### src/rtl/mem_ctrl_pkg.sv
// Shared definitions for the memory request front-end: default widths,
// read-sequencing FSM encoding and command word layout {we, addr, wdata}.
package mem_ctrl_pkg;

    localparam int DEF_ADDR_W = 10;
    localparam int DEF_DATA_W = 8;
    localparam int DEF_DEPTH  = 4;

    typedef enum logic [1:0] {
        ST_IDLE      = 2'd0,
        ST_RD_ISSUED = 2'd1,
        ST_RD_DATA   = 2'd2,
        ST_RESP      = 2'd3
    } state_t;

    // Command word: we in the MSB, then address, then write data in the LSBs.
    function automatic int cmd_width(input int addr_w, input int data_w);
        return 1 + addr_w + data_w;
    endfunction

endpackage

### src/rtl/mem_cmd_fifo.sv
// Synchronous command FIFO with full/empty flags; head word is read combinationally.
// No bypass: a word pushed on an edge is visible at the head only after that edge.
module mem_cmd_fifo #(
    parameter int WIDTH = 19,
    parameter int DEPTH = 4
) (
    input  logic             clk,
    input  logic             rst,
    input  logic             push,
    input  logic [WIDTH-1:0] wdata,
    input  logic             pop,
    output logic [WIDTH-1:0] rdata,
    output logic             full,
    output logic             empty
);

    localparam int PTR_W = $clog2(DEPTH);

    logic [WIDTH-1:0] mem [DEPTH];
    logic [PTR_W:0]   wr_ptr;
    logic [PTR_W:0]   rd_ptr;
    logic             push_en;
    logic             pop_en;

    // Extra pointer bit distinguishes full from empty when the indices match.
    assign empty   = (wr_ptr == rd_ptr);
    assign full    = (wr_ptr[PTR_W] != rd_ptr[PTR_W]) &&
                     (wr_ptr[PTR_W-1:0] == rd_ptr[PTR_W-1:0]);
    assign push_en = push && !full;
    assign pop_en  = pop && !empty;
    assign rdata   = mem[rd_ptr[PTR_W-1:0]];

    always_ff @(posedge clk) begin
        if (rst) begin
            wr_ptr <= '0;
            rd_ptr <= '0;
        end else begin
            if (push_en) wr_ptr <= wr_ptr + (PTR_W+1)'(1);
            if (pop_en)  rd_ptr <= rd_ptr + (PTR_W+1)'(1);
        end
    end

    always_ff @(posedge clk) begin
        if (push_en) mem[wr_ptr[PTR_W-1:0]] <= wdata;
    end

endmodule

### src/rtl/mem_req_ctrl.sv
// In-order request front-end for the 1024x8 memory: command FIFO, read FSM, response
// registers. Optional MEM_REQ_CTRL_STATS_EN builds saturating read/write counters.
//
//  state        | meaning
//  -------------+-------------------------------------------------------------
//  ST_IDLE      | pop head each cycle; writes issue and stay, a read leaves
//  ST_RD_ISSUED | mem_rd_req pulse done; memory updates read data this edge
//  ST_RD_DATA   | capture mem_rd_data into the response registers
//  ST_RESP      | hold response until accepted; may pop next command on accept
module mem_req_ctrl
    import mem_ctrl_pkg::*;
#(
    parameter int ADDR_W = DEF_ADDR_W,
    parameter int DATA_W = DEF_DATA_W,
    parameter int DEPTH  = DEF_DEPTH
) (
    input  logic              clk,
    input  logic              rst,
    input  logic              req_valid,
    output logic              req_ready,
    input  logic              req_we,
    input  logic [ADDR_W-1:0] req_addr,
    input  logic [DATA_W-1:0] req_wdata,
    output logic              resp_valid,
    input  logic              resp_ready,
    output logic [DATA_W-1:0] resp_data,
    output logic [ADDR_W-1:0] resp_addr,
    output logic              mem_rd_req,
    output logic [ADDR_W-1:0] mem_rd_addr,
    output logic              mem_wr_req,
    output logic [ADDR_W-1:0] mem_wr_addr,
    output logic [DATA_W-1:0] mem_wr_data,
    input  logic [DATA_W-1:0] mem_rd_data,
    output logic [15:0]       stat_rd_cnt,
    output logic [15:0]       stat_wr_cnt
);

    localparam int CMD_W = cmd_width(ADDR_W, DATA_W);

    state_t            state;
    state_t            state_nxt;
    logic [CMD_W-1:0]  head;
    logic              fifo_full;
    logic              fifo_empty;
    logic              head_we;
    logic [ADDR_W-1:0] head_addr;
    logic [DATA_W-1:0] head_wdata;
    logic              resp_done;
    logic              pop;
    logic              wr_issue;
    logic              rd_issue;

    // Ready is held low during reset so every output reads 0 while rst is high.
    assign req_ready = !fifo_full && !rst;

    mem_cmd_fifo #(
        .WIDTH (CMD_W),
        .DEPTH (DEPTH)
    ) u_fifo (
        .clk   (clk),
        .rst   (rst),
        .push  (req_valid && req_ready),
        .wdata ({req_we, req_addr, req_wdata}),
        .pop   (pop),
        .rdata (head),
        .full  (fifo_full),
        .empty (fifo_empty)
    );

    assign head_we    = head[CMD_W-1];
    assign head_addr  = head[ADDR_W+DATA_W-1:DATA_W];
    assign head_wdata = head[DATA_W-1:0];
    assign resp_done  = (state == ST_RESP) && resp_valid && resp_ready;

    always_ff @(posedge clk) begin
        if (rst) state <= ST_IDLE;
        else     state <= state_nxt;
    end

    always_comb begin
        state_nxt = state;
        case (state)
            ST_IDLE:      if (rd_issue) state_nxt = ST_RD_ISSUED;
            ST_RD_ISSUED: state_nxt = ST_RD_DATA;
            ST_RD_DATA:   state_nxt = ST_RESP;
            ST_RESP: begin
                if (resp_done) state_nxt = rd_issue ? ST_RD_ISSUED : ST_IDLE;
            end
            default:      state_nxt = ST_IDLE;
        endcase
    end

    // Popping is allowed from IDLE, or on the response handshake edge.
    always_comb begin
        pop      = ((state == ST_IDLE) || resp_done) && !fifo_empty;
        wr_issue = pop && head_we;
        rd_issue = pop && !head_we;
    end

    always_ff @(posedge clk) begin
        if (rst) begin
            mem_wr_req  <= 1'b0;
            mem_wr_addr <= '0;
            mem_wr_data <= '0;
            mem_rd_req  <= 1'b0;
            mem_rd_addr <= '0;
            resp_valid  <= 1'b0;
            resp_data   <= '0;
            resp_addr   <= '0;
        end else begin
            mem_wr_req <= wr_issue;
            mem_rd_req <= rd_issue;
            if (wr_issue) begin
                mem_wr_addr <= head_addr;
                mem_wr_data <= head_wdata;
            end
            if (rd_issue) mem_rd_addr <= head_addr;
            if (state == ST_RD_DATA) begin
                resp_valid <= 1'b1;
                resp_data  <= mem_rd_data;
                resp_addr  <= mem_rd_addr;
            end else if (resp_done) begin
                resp_valid <= 1'b0;
            end
        end
    end

`ifdef MEM_REQ_CTRL_STATS_EN
    always_ff @(posedge clk) begin
        if (rst) begin
            stat_rd_cnt <= '0;
            stat_wr_cnt <= '0;
        end else begin
            if (resp_done && stat_rd_cnt != 16'hFFFF)
                stat_rd_cnt <= stat_rd_cnt + 16'd1;
            if (mem_wr_req && stat_wr_cnt != 16'hFFFF)
                stat_wr_cnt <= stat_wr_cnt + 16'd1;
        end
    end
`else
    assign stat_rd_cnt = '0;
    assign stat_wr_cnt = '0;
`endif

endmodule
### config.mk
export PLATFORM = asap7
export DESIGN_NAME = mem_req_ctrl
export DESIGN_NICKNAME = d
export VERILOG_FILES = /design/src/rtl/mem_ctrl_pkg.sv /design/src/rtl/mem_cmd_fifo.sv /design/src/rtl/mem_req_ctrl.sv
export SDC_FILE = /design/constraint.sdc
export NUM_CORES = 1
export LEC_CHECK = 0
export ABC_AREA = 1
export BUFFER_PORTS_ARGS = -buffer_cell BUFx3_ASAP7_75t_R
export CAP_MARGIN = 20
export CORE_ASPECT_RATIO = 1.2
export CORE_MARGIN = 1
export CORE_UTILIZATION = 53
export CORNER = BC
export CTS_CLUSTER_SIZE = 30
export DETAILED_ROUTE_END_ITERATION = 6
export MAX_ROUTING_LAYER = M5
export PLACE_DENSITY = 0.87
export SYNTH_ARGS = -nofsm -noshare
export SYNTH_HDL_FRONTEND = slang
export SYNTH_SLANG_ARGS = --single-unit
### constraint.sdc
# times in ps, capacitances in fF
create_clock -name clk -period 210 [get_ports clk]
set_input_delay 42 -clock clk [delete_from_list [all_inputs] [get_ports clk]]
set_output_delay 42 -clock clk [all_outputs]
set_load 2 [all_outputs]
# [Yosys cells after proc, flatten, opt, wreduce, memory -nomap -nowiden]
# Memories as Yosys holds them, arrays and structs flattened. A register that Yosys moved wholly into a read port is not among the register bits.
# Cells that the tools add are included.
[totals] ff_bits=57 ram_bits=76 inputBits=31 output_inout_bits=82 wordCells=50 memories=1
[op_classes] add_sub_neg=2 eq_ne=8 n_mux=10 reduce_logical=18
[mem_list] name="u_fifo.mem" words=4 width=19 read_ports=1 rd_ports_with_merged_regs=1 write_ports=1 line="mem_cmd_fifo.sv:19" rtl="logic [WIDTH-1:0] mem [DEPTH];"
[op_table] op="$logic_and 1x1->1" count=10
[op_table] op="$mux 2" count=4
[op_table] op="$pmux 2 s4" count=1
[op_table] op="$add 3x1->3 const B" count=2
[op_table] op="$mux 1" count=5
[op_table] op="$eq 2x2->1 const B" count=2
[op_table] op="$logic_not 1->1" count=4
[op_table] op="$ne 2x2->1 const B" count=2
[op_table] op="$eq 3x3->1" count=1
[op_table] op="$eq 2x1->1 const B" count=1
[op_table] op="$eq 2x2->1" count=1
[op_table] op="$logic_not 2->1" count=1
[op_table] op="$reduce_and 2->1" count=1
[op_table] op="$reduce_bool 2->1" count=1
[op_table] op="$logic_or 1x1->1" count=1
[op_table] op="$ne 1x1->1" count=1

# [Longest topological paths before layout]
# Gate-level depths: netlist (run 1).
[depth] word_depth=9 mapped_depth=10 depth_no_buf=8

# [Hierarchy]
# From an unflattened synthesis (run 1), not the netlist that was laid out.
[hier_totals] cells_unflattened=836 hier_area_um2=107.600
[modules_own_cells] module="mem_cmd_fifo" n_inst=1 cells_each=537 area_per_inst_um2=68.395 seq_area_each_um2=24.494
[modules_own_cells] module="mem_req_ctrl" n_inst=1 cells_each=299 area_per_inst_um2=39.206 seq_area_each_um2=14.872

# [Worst setup path after synthesis (run 1)]
# Ideal clock, no wire load.
[synth_timing] path_kind="register to register" start="register u_fifo.rd_ptr[0]" end="memory u_fifo.mem[1][0]" setup_time_ps=14.4 arrival_time_ps=183.9 t_required_ps=195.6 setup_slack_ps=11.6 path_stages_with_launch=9 path_buffers=2 period_less_slack_ps=198.4 cell_sequence="DFFHQNx1 > XNOR2x1 > NAND2x1 > OAI21x1 > NOR2x1 > BUFx3 > BUFx2 > AO21x1 > OAI21x1"
[synth_via] elab_chain_len=8
[synth_rtl] element="from (decl)" line="mem_cmd_fifo.sv:21" rtl="logic [PTR_W:0] rd_ptr;"
[synth_rtl] element="from (signal assigned)" line="mem_cmd_fifo.sv:39" rtl="if (pop_en) rd_ptr <= rd_ptr + (PTR_W+1)'(1);"
[synth_rtl] element="$eq 2x2->1 (*)" line="mem_cmd_fifo.sv:28" rtl="(wr_ptr[PTR_W-1:0] == rd_ptr[PTR_W-1:0]);"
[synth_rtl] element="$logic_and 1x1->1 (*)" line="mem_cmd_fifo.sv:27" rtl="assign full = (wr_ptr[PTR_W] != rd_ptr[PTR_W]) &&"
[synth_rtl] element="$logic_not 1->1 (*)" line="mem_cmd_fifo.sv:29, mem_req_ctrl.sv:54"
[synth_rtl] element="$logic_and 1x1->1" line="mem_req_ctrl.sv:54" rtl="assign req_ready = !fifo_full && !rst;"
[synth_rtl] element="$logic_and 1x1->1" line="mem_req_ctrl.sv:62" rtl=".push (req_valid && req_ready),"
[synth_rtl] element="$logic_and 1x1->1 (*)" line="mem_cmd_fifo.sv:29" rtl="assign push_en = push && !full;"
[synth_rtl] element="$mux 1 (*)" line="mem_cmd_fifo.sv:44" rtl="if (push_en) mem[wr_ptr[PTR_W-1:0]] <= wdata;"
[synth_rtl] element="$mux 1 (implied by the code) (*)" line="mem_cmd_fifo.sv:44"
[synth_rtl] element="to (decl)" line="mem_cmd_fifo.sv:19"
# Mark *: on every way between the ends. The rest lies on a longest branch, timed or not.

# [Worst setup path after layout (run 1)]
[layout_timing] start="register u_fifo.rd_ptr[1]" end="output req_ready"
[layout_via] elab_chain_len=4
[layout_rtl] element="$eq 2x2->1" line="mem_cmd_fifo.sv:28"
[layout_rtl] element="$logic_and 1x1->1" line="mem_cmd_fifo.sv:27"
[layout_rtl] element="$logic_not 1->1" line="mem_req_ctrl.sv:54"
[layout_rtl] element="$logic_and 1x1->1" line="mem_req_ctrl.sv:54"
[layout_rtl] element="to (decl)" line="mem_req_ctrl.sv:20" rtl="output logic req_ready,"
# Every way passes these cells.

==> results of run 1 <==
[layer usage]
layer	vias to the layer above	GRT usage	routed length (µm)	part of all wire
M1	2729	-	-	-
M3	318	0.1915	905	0.51
M2	3530	0.1927	660	0.37
M4	79	0.02307	129	0.073
M7	-	-	0	0
M5	0	0.03257	73	0.041
M6	0	-	0	0
[worst max-delay path by stage]
| stage | startpoint | endpoint | slack (ps) | depth (start not counted) |
|---|---|---|---|---|
| after floorplan | u_fifo.rd_ptr[0] | u_fifo.mem[1][0] | 12 | 8 |
| after global placement | u_fifo.wr_ptr[1] | u_fifo.mem[3][12] | 10 | 8 |
| after detailed placement | u_fifo.wr_ptr[1] | u_fifo.mem[3][15] | 7 | 8 |
| after CTS | u_fifo.wr_ptr[1] | req_ready | -11 | 4 |
| after global routing | u_fifo.rd_ptr[1] | req_ready | -17 | 5 |
| final | u_fifo.rd_ptr[1] | req_ready | -10 | 5 |
[through the flow]
step                power, mW    util  instances  instance area, µm²  hold WS, ps
CTS                     4.336  0.6298       1049               116.7       0.6507
global placement        3.148  0.5826        982               107.9        42.51
global route            4.459  0.6335       1053               117.4        6.977
finish                  4.331  0.6335       1053               117.4        9.460
floorplan               2.877       -        843               101.2        41.59
detailed placement      3.164  0.5826        982               107.9        42.76
[final cells by class]
| class | count | area share |
|---|---|---|
| Timing Repair Buffer | 152 | 0.1163 |
| Clock buffer | 30 | 0.04994 |
| Sequential cell | 135 | 0.3356 |
| Clock inverter | 2 | 0.001242 |
| Multi-Input combinational cell | 460 | 0.4079 |
| Inverter | 132 | 0.04982 |
| Tap cell | 110 | 0.02733 |
| Tie cell | 32 | 0.01193 |
[logic make-up (layout without fill, tap and decap cells)]
family                    count (synthesis)  after routing  share of synthesized area
buffers and inverters                   216            316                     0.1274
AOI/OAI and AO/OA                       239            239                     0.2482
xor gates and xnor gates                  7              7                    0.01154
other                                     1             32                  0.0004383
DFF                                     135            135                     0.3944
and+or+nand+nor                         214            214                     0.2180
[state kept, by name (all words and copies together), names as in the netlist, named ones only]
register	count
mem_rd_addr	10
mem_rd_req	1
mem_wr_addr	10
mem_wr_data	8
mem_wr_req	1
resp_addr	10
resp_data	8
resp_valid	1
state	2
u_fifo.mem	76
u_fifo.rd_ptr	3
u_fifo.wr_ptr	3
[repair_timing]
item / 4_1_cts / 5_1_grt
hold buffers: 27 / 1
setup endpoints to repair: 1 / 19
resized for setup: 1 / 10
pin swaps: 2 / 4
setup buffers: 9 / 2
endpoints found under the hold margin: 81 / 2
cloned: 0 / 1
[where the power goes]
group,internal [mW],switching (mW),total (mW)
Clock,0.771,0.389,1.16
Sequential,1.40,0.132,1.53
Combinational,0.710,0.928,1.64
[worst max-delay path: cells and delay by family (launching register included)]
kind            cells  cell delay (ps)
simple gates        1                9
flops               1               40
xor+xnor            1               24
buf+inv             2               32
compound gates      1               12
[Yosys cell counts]
master,number,area [µm²]
AND2x2,3,0.2624
AND3x1,1,0.08748
AO21x1,106,9.273
AOI21x1,32,3.732
BUFx2,66,4.811
BUFx3,6,0.5249
BUFx4,3,0.3062
BUFx4f,1,0.1166
BUFx5,1,0.1166
BUFx6f,7,1.021
DFFHQNx1,135,39.37
INVx1,130,5.686
INVx2,1,0.05832
INVx3,1,0.07290
NAND2x1,147,12.86
NAND3x1,39,6.255
NOR2x1,21,1.837
NOR2x2,2,0.2916
NOR3x1,1,0.1604
OA211x2,18,2.100
OA21x2,3,0.3062
OAI21x1,79,9.215
OAI22x1,1,0.1458
TIELOx1,1,0.04374
XNOR2x1,2,0.3499
XNOR2x2,2,0.3208
XOR2x2,3,0.4811
==> results.py, run 1 <==
metrics = {
    "final_layout": {
        "regArea_um2": 39.38,
        "multi_input_area_um2": 47.87,
        "fillers": 907,
        "nNetsFinal": 961,
        "layout_commonest_cell": "NAND2x1",
        "final_cell_mix": "146 x NAND2x1, 134 x DFFHQNx1, 129 x INVx1",
        "area_growth_pct": 17.59,
        "diodes": 0,
        "drive_above_1_share": 0.2344,
    },
    "outcome": {
        "status": "finished with violations",
        "failed_checks": "negative setup slack",
    },
    "timing": {
        "clock_skew_ps": 4.734,
        "setup_violations": 1,
        "grt_setup_unrepaired": "yes",
        "tns_ps": -10.14,
        "fin_crit_sh": 1.048,
        "maxSlewHeadroom": 0.6620,
        "finalHoldViolations": 0,
        "slew_viol_final": 0,
        "fmax_mhz": 4542,
        "fin_crit_ps": 220.1,
        "worst_slack_ps": -10.14,
        "worst_pin_slew_ps": 108.2,
    },
    "logic_synthesis": {
        "yosysUniqueCellTypes": 27,
        "synth_seq_area_share": 0.3944,
        "syn-instance-count": 812,
        "yosysWarnings": 1,
        "netlist_area_um2": 99.80,
        "synth.avg_cell_area_um2": 0.1229,
        "ys_ff_latch": 135,
    },
    "worst_hold_path": {
        "holdCritStartpoint": "req_wdata[6]",
        "hold_depth": 4,
        "hold_path_end": "u_fifo.mem[3][6]",
        "hp-class": "input pin to flip-flop",
    },
    "worst_setup_path": {
        "crit_path_end_kind": "output port",
        "reg2reg_from": "u_fifo.rd_ptr[1]",
        "cp.arrival_ps": 178,
        "crit_chain": "BUFx3 > XOR2x2 > NOR2x1 > AOI21x1 > BUFx3",
        "required_ps": 168,
        "cp_max_fo": 2,
        "crit_path_max_incr_delay_ps": 40,
        "setup.worst_path.start_class": "flip-flop",
        "regToRegSetupSlack_ps": 7,
        "rr_endpoint": "u_fifo.mem[0][12]",
        "r2r_cells": 10,
        "crit_path_frequent_cell": "BUFx3",
        "critical_path_class": "flip-flop to output port",
        "slowest_stage": "DFFHQNx1",
    },
    "drt": {
        "wire_per_inst_um": 1.680,
        "drc": 0,
        "final_antenna_net_count": 0,
        "wl_mm": 1.769,
        "drt_pass1_iterations": 3,
        "via_count": 6656,
        "drt_iter0_markers": 134,
        "viasPerCell": 6.321,
    },
    "die": {
        "num_rows": 55,
        "start_util": 0.5388,
        "die-height_um": 17.03,
        "die_area_um2": 247.4,
        "core_area_um2": 185.2,
        "chipWidth_um": 14.53,
        "io_pins": 113,
    },
    "pwr": {
        "pwr_density_cell_nw_per_um2": 36900,
        "leakagePower_nw": 74.40,
        "vdd_drop_max_mv": 8.795,
    },
    "grt": {
        "grt_pass1_vias": 6357,
        "overflow": 0,
        "grt_first_pass_wirelength_mm": 2.929,
        "track_usage": 0.1180,
        "grt_max_degree": 43,
    },
    "clocking": {
        "clockBufferDepth": 2,
        "clockRootBuffer": "BUFx4",
        "cts_tree": "built",
        "clock_latency_ps": 63,
        "cts_sinks": 135,
        "cts.clk_slew.worst_paths_ps": 12,
        "h-tree-depth": 4,
        "numCtsBuffers": 17,
    },
    "placement": {
        "gp_congestion": 0.5818,
        "pre_cts_ws_ps": 6.629,
        "portBuffers": 80,
        "hpwl_mm": 1.254,
    },
    "job": {
        "cap_violations": 0,
    },
}
Note: power is estimated with default switching activity, not from simulation.
==> run 2, diff against run 1 <==
ABC_AREA = not set   (was 1)
CTS_BUF_LIST = BUFx8_ASAP7_75t_R   (was not set)
PLACE_DENSITY = 0.82   (was 0.87)
==> run 2 against run 1 <==
  * The flow now finishes without violations
  * Non-clock buffer count is 41 lower
  * Cell area shrank 15%
  * Utilization shrank 1.1 points
  * Area after synthesis down 12%
  * Fmax rose by 5.0%
  * Critical endpoint unchanged
  * Largest cell class is now registers
  * Largest power group is now sequential cells
==> results.py, run 2 <==
metrics = {
    "drt": {
        "dr_wl_m4_um": 118,
        "wl_m3_um": 725,
        "drt_pass1_iterations": 3,
        "viasPerCell": 6.410,
        "drc": 0,
        "final_antenna_net_count": 0,
        "top_layer": "M5",
        "wire_per_inst_um": 1.719,
        "via_count": 5570,
        "drt_iter0_markers": 123,
        "wl_mm": 1.494,
        "m2_length_um": 583,
    },
    "die": {
        "start_util": 0.5441,
        "core_area_um2": 160.6,
        "num_rows": 51,
        "io_pins": 113,
        "die_area_um2": 220.5,
        "chipWidth_um": 13.72,
        "die-height_um": 16.07,
    },
    "clocking": {
        "numCtsBuffers": 17,
        "cts.clk_slew.worst_paths_ps": 12,
        "clockBufferDepth": 2,
        "hold_buffers": 0,
        "clockRootBuffer": "BUFx8",
        "cts_sinks": 135,
        "cts_tree": "built",
        "clock_latency_ps": 47,
        "h-tree-depth": 4,
    },
    "pwr": {
        "pwr_density_cell_nw_per_um2": 44200,
        "p_total_mw": 4.418,
        "vdd_drop_max_mv": 9.584,
        "leakagePower_nw": 63.62,
    },
    "worst_setup_path": {
        "setup.worst_path.start_class": "flip-flop",
        "required_ps": 168,
        "crit_path_end_kind": "output port",
        "cp.arrival_ps": 168,
        "crit_path_max_incr_delay_ps": 41,
        "critical_path_class": "flip-flop to output port",
        "slowest_stage": "DFFHQNx1",
        "cp_max_fo": 2,
        "crit_chain": "XNOR2x2 > OR3x2 > AND2x4 > BUFx6f",
    },
    "grt": {
        "track_usage": 0.1112,
        "grt_max_degree": 54,
        "grt_pass1_vias": 5338,
        "overflow": 0,
        "grt_first_pass_wirelength_mm": 2.487,
    },
    "logic_synthesis": {
        "synth_comb_area_leader": "compound AO/OA/AOI/OAI gates",
        "synth.avg_cell_area_um2": 0.1302,
        "yosysWarnings": 1,
        "synthXorXnorAreaFrac": 0.01301,
        "ys_ff_latch": 135,
        "async_flop_share": 0,
        "yosysUniqueCellTypes": 30,
        "synthFlopType": "DFFHQNx1",
        "synth_top_cell_area_share": 0.4505,
        "synth_compound_area_frac": 0.2496,
        "synthAdderAreaFrac": 0,
        "synth-simple-area-share": 0.1735,
        "synth_largest_area_cell": "DFFHQNx1",
        "syn-instance-count": 671,
        "synth_area_leaders": "DFFHQNx1 45%, OA211x2 8.7%, AO21x1 7.6%",
        "synth_seq_area_share": 0.4505,
        "netlist_area_um2": 87.39,
        "ys_top_cells_by_count": "135 x DFFHQNx1, 76 x AO21x1, 74 x INVx1",
        "synth.most_common_cell": "DFFHQNx1",
    },
    "job": {
        "cap_violations": 0,
    },
    "timing": {
        "fin_crit_ps": 209.6,
        "finalHoldViolations": 0,
        "slew_viol_final": 0,
        "grt_setup_unrepaired": "yes",
        "maxSlewHeadroom": 0.7057,
        "setup_violations": 0,
        "fin_crit_sh": 0.9981,
        "worst_pin_slew_ps": 94.17,
        "clock_skew_ps": 3.475,
        "fmax_mhz": 4771,
    },
    "outcome": {
        "status": "completed",
    },
    "final_layout": {
        "nNetsFinal": 785,
        "design_area_um2": 99.95,
        "diodes": 0,
        "layout_commonest_cell": "DFFHQNx1",
        "largest_reg_flops": 76,
        "drive_above_1_share": 0.3690,
        "fillers": 825,
        "final_cell_mix": "135 x DFFHQNx1, 101 x BUFx3, 77 x INVx1",
        "area_growth_pct": 14.36,
    },
    "worst_hold_path": {
        "hp-class": "input pin to flip-flop",
    },
    "placement": {
        "gp_congestion": 0.5764,
        "hpwl_mm": 1.079,
        "portBuffers": 80,
        "dpl_cell_area_um2": 94.80,
    },
}
run 2: repair_timing:
action                                  CTS  global route
gates resized for setup                   3             0
endpoints found under the setup margin    1             1
setup buffers                             4             2
pin swaps                                 2             2
cloned                                    0             0
run 2: cell type report:
cell class	count	area (µm²)	area share
clock buffers	22	3.849	0.03851
clock inverters	10	0.6415	0.006419
inverters	74	3.237	0.03239
multi-input cells	383	38.19	0.3821
flip-flops and latches	135	39.37	0.3939
well taps	102	2.974	0.02976
tie cells	32	1.400	0.01400
repair buffers	111	10.29	0.1030
run 2: critical path, delay by kind of cell (launching register included):
| kind | cells | cell delay (ps) |
|---|---|---|
| buffers and inverters | 1 | 12 |
| AND/OR/NAND/NOR | 2 | 40 |
| flip-flops | 1 | 41 |
| XOR/XNOR | 1 | 27 |
run 2: power by group:
group / internal [mW] / total [mW] / switching [mW]
Combinational: 0.948 / 1.75 / 0.798
Sequential: 1.58 / 1.82 / 0.238
Clock: 0.488 / 0.853 / 0.364
Total: 3.02 / 4.42 / 1.40
run 2: worst paths after layout:
kind,from,to,slack (ps),depth (start not counted)
worst max-delay path,u_fifo.wr_ptr[2],req_ready,0.4,4
worst min-delay path,rst,resp_valid,6,2
worst max register to register,u_fifo.wr_ptr[2],mem_rd_addr[4],7,8
worst min register to register,u_fifo.mem[3][3],u_fifo.mem[3][3],45,2
run 2: cells by family after synthesis:
| logic type | after synthesis |
|---|---|
| AO/OA/AOI/OAI | 206 |
| AND/OR/NAND/NOR | 170 |
| buffers and inverters | 152 |
| flip-flops | 135 |
| XOR/XNOR | 7 |
| other | 1 |
run 2: routing by layer:
layer,vias to the layer above,GRT usage
M7,-,-
M6,0,-
M5,0,0.03686
M1,2297,-
M2,2929,0.1900
M4,72,0.02624
M3,272,0.1654
run 2: metrics by stage:
stage,utilization,std cells,setup slack (ps),hold slack (ps),TNS (ps)
3_5_place_dp,0.5902,831,7.668,44.71,0
4_1_cts,0.6212,867,-1.087,5.211,-1.087
6_report,0.6223,869,0.3996,6.475,0
2_1_floorplan,-,702,4.030,44.08,0
5_1_grt,0.6223,869,-4.486,4.504,-4.486
3_3_place_gp,0.5902,831,13.55,45.06,0
==> run 3, diff against run 2 <==
PLACE_DENSITY = 0.77   (was 0.82)
==> run 3 against run 2 <==
  * Setup slack improved by 0.76 ps
  * Count of clock-buffer cells in the layout is the same
  * Fmax is 0.36% higher
  * Flip-flop and latch count did not move
  * Critical endpoint unchanged
  * Cell count decreased by 0.46%
==> results.py, run 3 (same netlist as run 2, synthesis figures left out) <==
metrics = {
    "outcome": {
        "status": "completed",
    },
    "worst_setup_path": {
        "critical_path_class": "flip-flop to output port",
        "setup.worst_path.start_class": "flip-flop",
        "timing.critical_path.buf_inv": 1,
        "crit_family": "flip-flops",
        "required_ps": 168,
        "cp.arrival_ps": 167,
        "crit_path_end_kind": "output port",
        "crit_path_max_incr_delay_ps": 43,
        "crit_chain": "XOR2x2 > OR3x2 > AND2x4 > BUFx6f",
        "slowest_stage": "DFFHQNx1",
        "cp_max_fo": 3,
    },
    "drt": {
        "wl_mm": 1.511,
        "via_count": 5597,
        "viasPerCell": 6.471,
        "final_antenna_net_count": 0,
        "drt_iter0_markers": 91,
        "wire_per_inst_um": 1.747,
        "drc": 0,
        "drt_pass1_iterations": 3,
    },
    "placement": {
        "dpl_cell_area_um2": 94.97,
        "portBuffers": 80,
        "hpwl_mm": 1.075,
        "pre_cts_ws_ps": 9.033,
        "gp_congestion": 0.5779,
    },
    "pwr": {
        "p_sw_mw": 1.381,
        "vdd_drop_max_mv": 9.984,
        "power.clock.fraction": 0.186,
        "pwr_density_cell_nw_per_um2": 44130,
        "p_int_mw": 3.017,
        "p_comb_frac": 0.400,
        "p_sw_frac": 0.3140,
        "seq_power_share": 0.414,
        "leakagePower_nw": 63.29,
    },
    "final_layout": {
        "final_cell_mix": "135 x DFFHQNx1, 101 x BUFx3, 76 x INVx1, 76 x AO21x1, 68 x NAND2x1",
        "area_growth_pct": 14.01,
        "fillers": 851,
        "design_area_um2": 99.64,
        "nNetsFinal": 785,
        "diodes": 0,
        "drive_above_1_share": 0.3670,
        "largest_reg_flops": 76,
        "layout_commonest_cell": "DFFHQNx1",
    },
    "grt": {
        "track_usage": 0.1121,
        "grt_pass1_vias": 5305,
        "grt_first_pass_wirelength_mm": 2.489,
        "overflow": 0,
        "grt_max_degree": 54,
    },
    "clocking": {
        "h-tree-depth": 4,
        "clockRootBuffer": "BUFx8",
        "cts_tree": "built",
        "cts.clk_slew.worst_paths_ps": 11,
        "numCtsBuffers": 17,
        "clock_latency_ps": 47,
        "cts_sinks": 135,
        "clockBufferDepth": 2,
        "hold_buffers": 0,
    },
    "die": {
        "io_pins": 113,
        "num_rows": 51,
        "start_util": 0.5441,
        "die_area_um2": 220.5,
        "die-height_um": 16.07,
        "chipWidth_um": 13.72,
        "core_area_um2": 160.6,
    },
    "timing": {
        "slew_viol_final": 0,
        "fin_hold_ws_ps": 7.309,
        "worst_pin_slew_ps": 58.75,
        "tns_ps": 0,
        "fin_crit_sh": 0.9945,
        "finalHoldViolations": 0,
        "grt_setup_unrepaired": "yes",
        "maxSlewHeadroom": 0.8164,
        "setup_violations": 0,
        "fmax_mhz": 4788,
        "clock_skew_ps": 3.572,
        "fin_crit_ps": 208.8,
        "worst_slack_ps": 1.158,
    },
    "worst_hold_path": {
        "hp-class": "input pin to flip-flop",
    },
    "job": {
        "cap_violations": 0,
    },
}
run 3: cell count changes in the layout (fill, tap and decap cells not counted), sizes merged:
cell,previous run,this run
INV,84,80
run 3: final timing paths:
path / start / end / slack (ps) / depth (start not counted)
worst max-delay path: u_fifo.rd_ptr[1] / req_ready / 1 / 4
worst min-delay path: rst / resp_valid / 7 / 2
worst max register to register: u_fifo.rd_ptr[1] / u_fifo.mem[2][14] / 9 / 7
worst min register to register: u_fifo.mem[3][7] / u_fifo.mem[3][7] / 45 / 2
run 3: final cells by class:
cell class | count | area (µm²) | area share
tap | 102 | 2.974 | 0.02985
multi-input combinational | 383 | 38.19 | 0.3832
inverter | 74 | 3.237 | 0.03248
clock buffer | 22 | 3.849 | 0.03863
sequential | 135 | 39.37 | 0.3951
clock inverter | 6 | 0.3353 | 0.003366
timing repair buffer | 111 | 10.29 | 0.1033
tie | 32 | 1.400 | 0.01405
run 3: worst register-to-register path, stage delays in order (launching register included):
cell	delay (ps)
DFFHQNx1	43
XOR2x2	30
OR3x2	15
BUFx3	17
AND4x1	29
BUFx6f	22
NOR2x1	21
AO21x2	19
run 3: what timing repair did:
item	CTS	global route
setup endpoints to repair	1	1
pin swaps	2	3
cloned	0	0
setup buffers	3	1
resized for setup	3	0
run 3: power groups by stage:
stage | combinational, mW | sequential [mW] | clock (mW)
after floorplan | 1.40 | 1.83 | 0
after global placement | 1.73 | 1.85 | 0
after detailed placement | 1.75 | 1.85 | 0
after CTS | 1.76 | 1.82 | 0.826
after global routing | 1.85 | 1.84 | 0.858
final | 1.76 | 1.82 | 0.817
run 3: per-layer routing:
layer  GRT usage  routed length [µm]  up-vias
M1             -                   -     2292
M2        0.1926                 641     2997
M3        0.1663                 706      244
M4       0.02660                  98       64
M5       0.03667                  64        0
M6             -                   0        0
M7             -                   0        -
run 3: metrics by stage:
step           power [mW]  instances  utilization
4_1_cts             4.412        864       0.6198
3_5_place_dp        3.602        833       0.5913
2_1_floorplan       3.227        702            -
6_report            4.398        865       0.6204
5_1_grt             4.541        865       0.6204
3_3_place_gp        3.576        833       0.5913
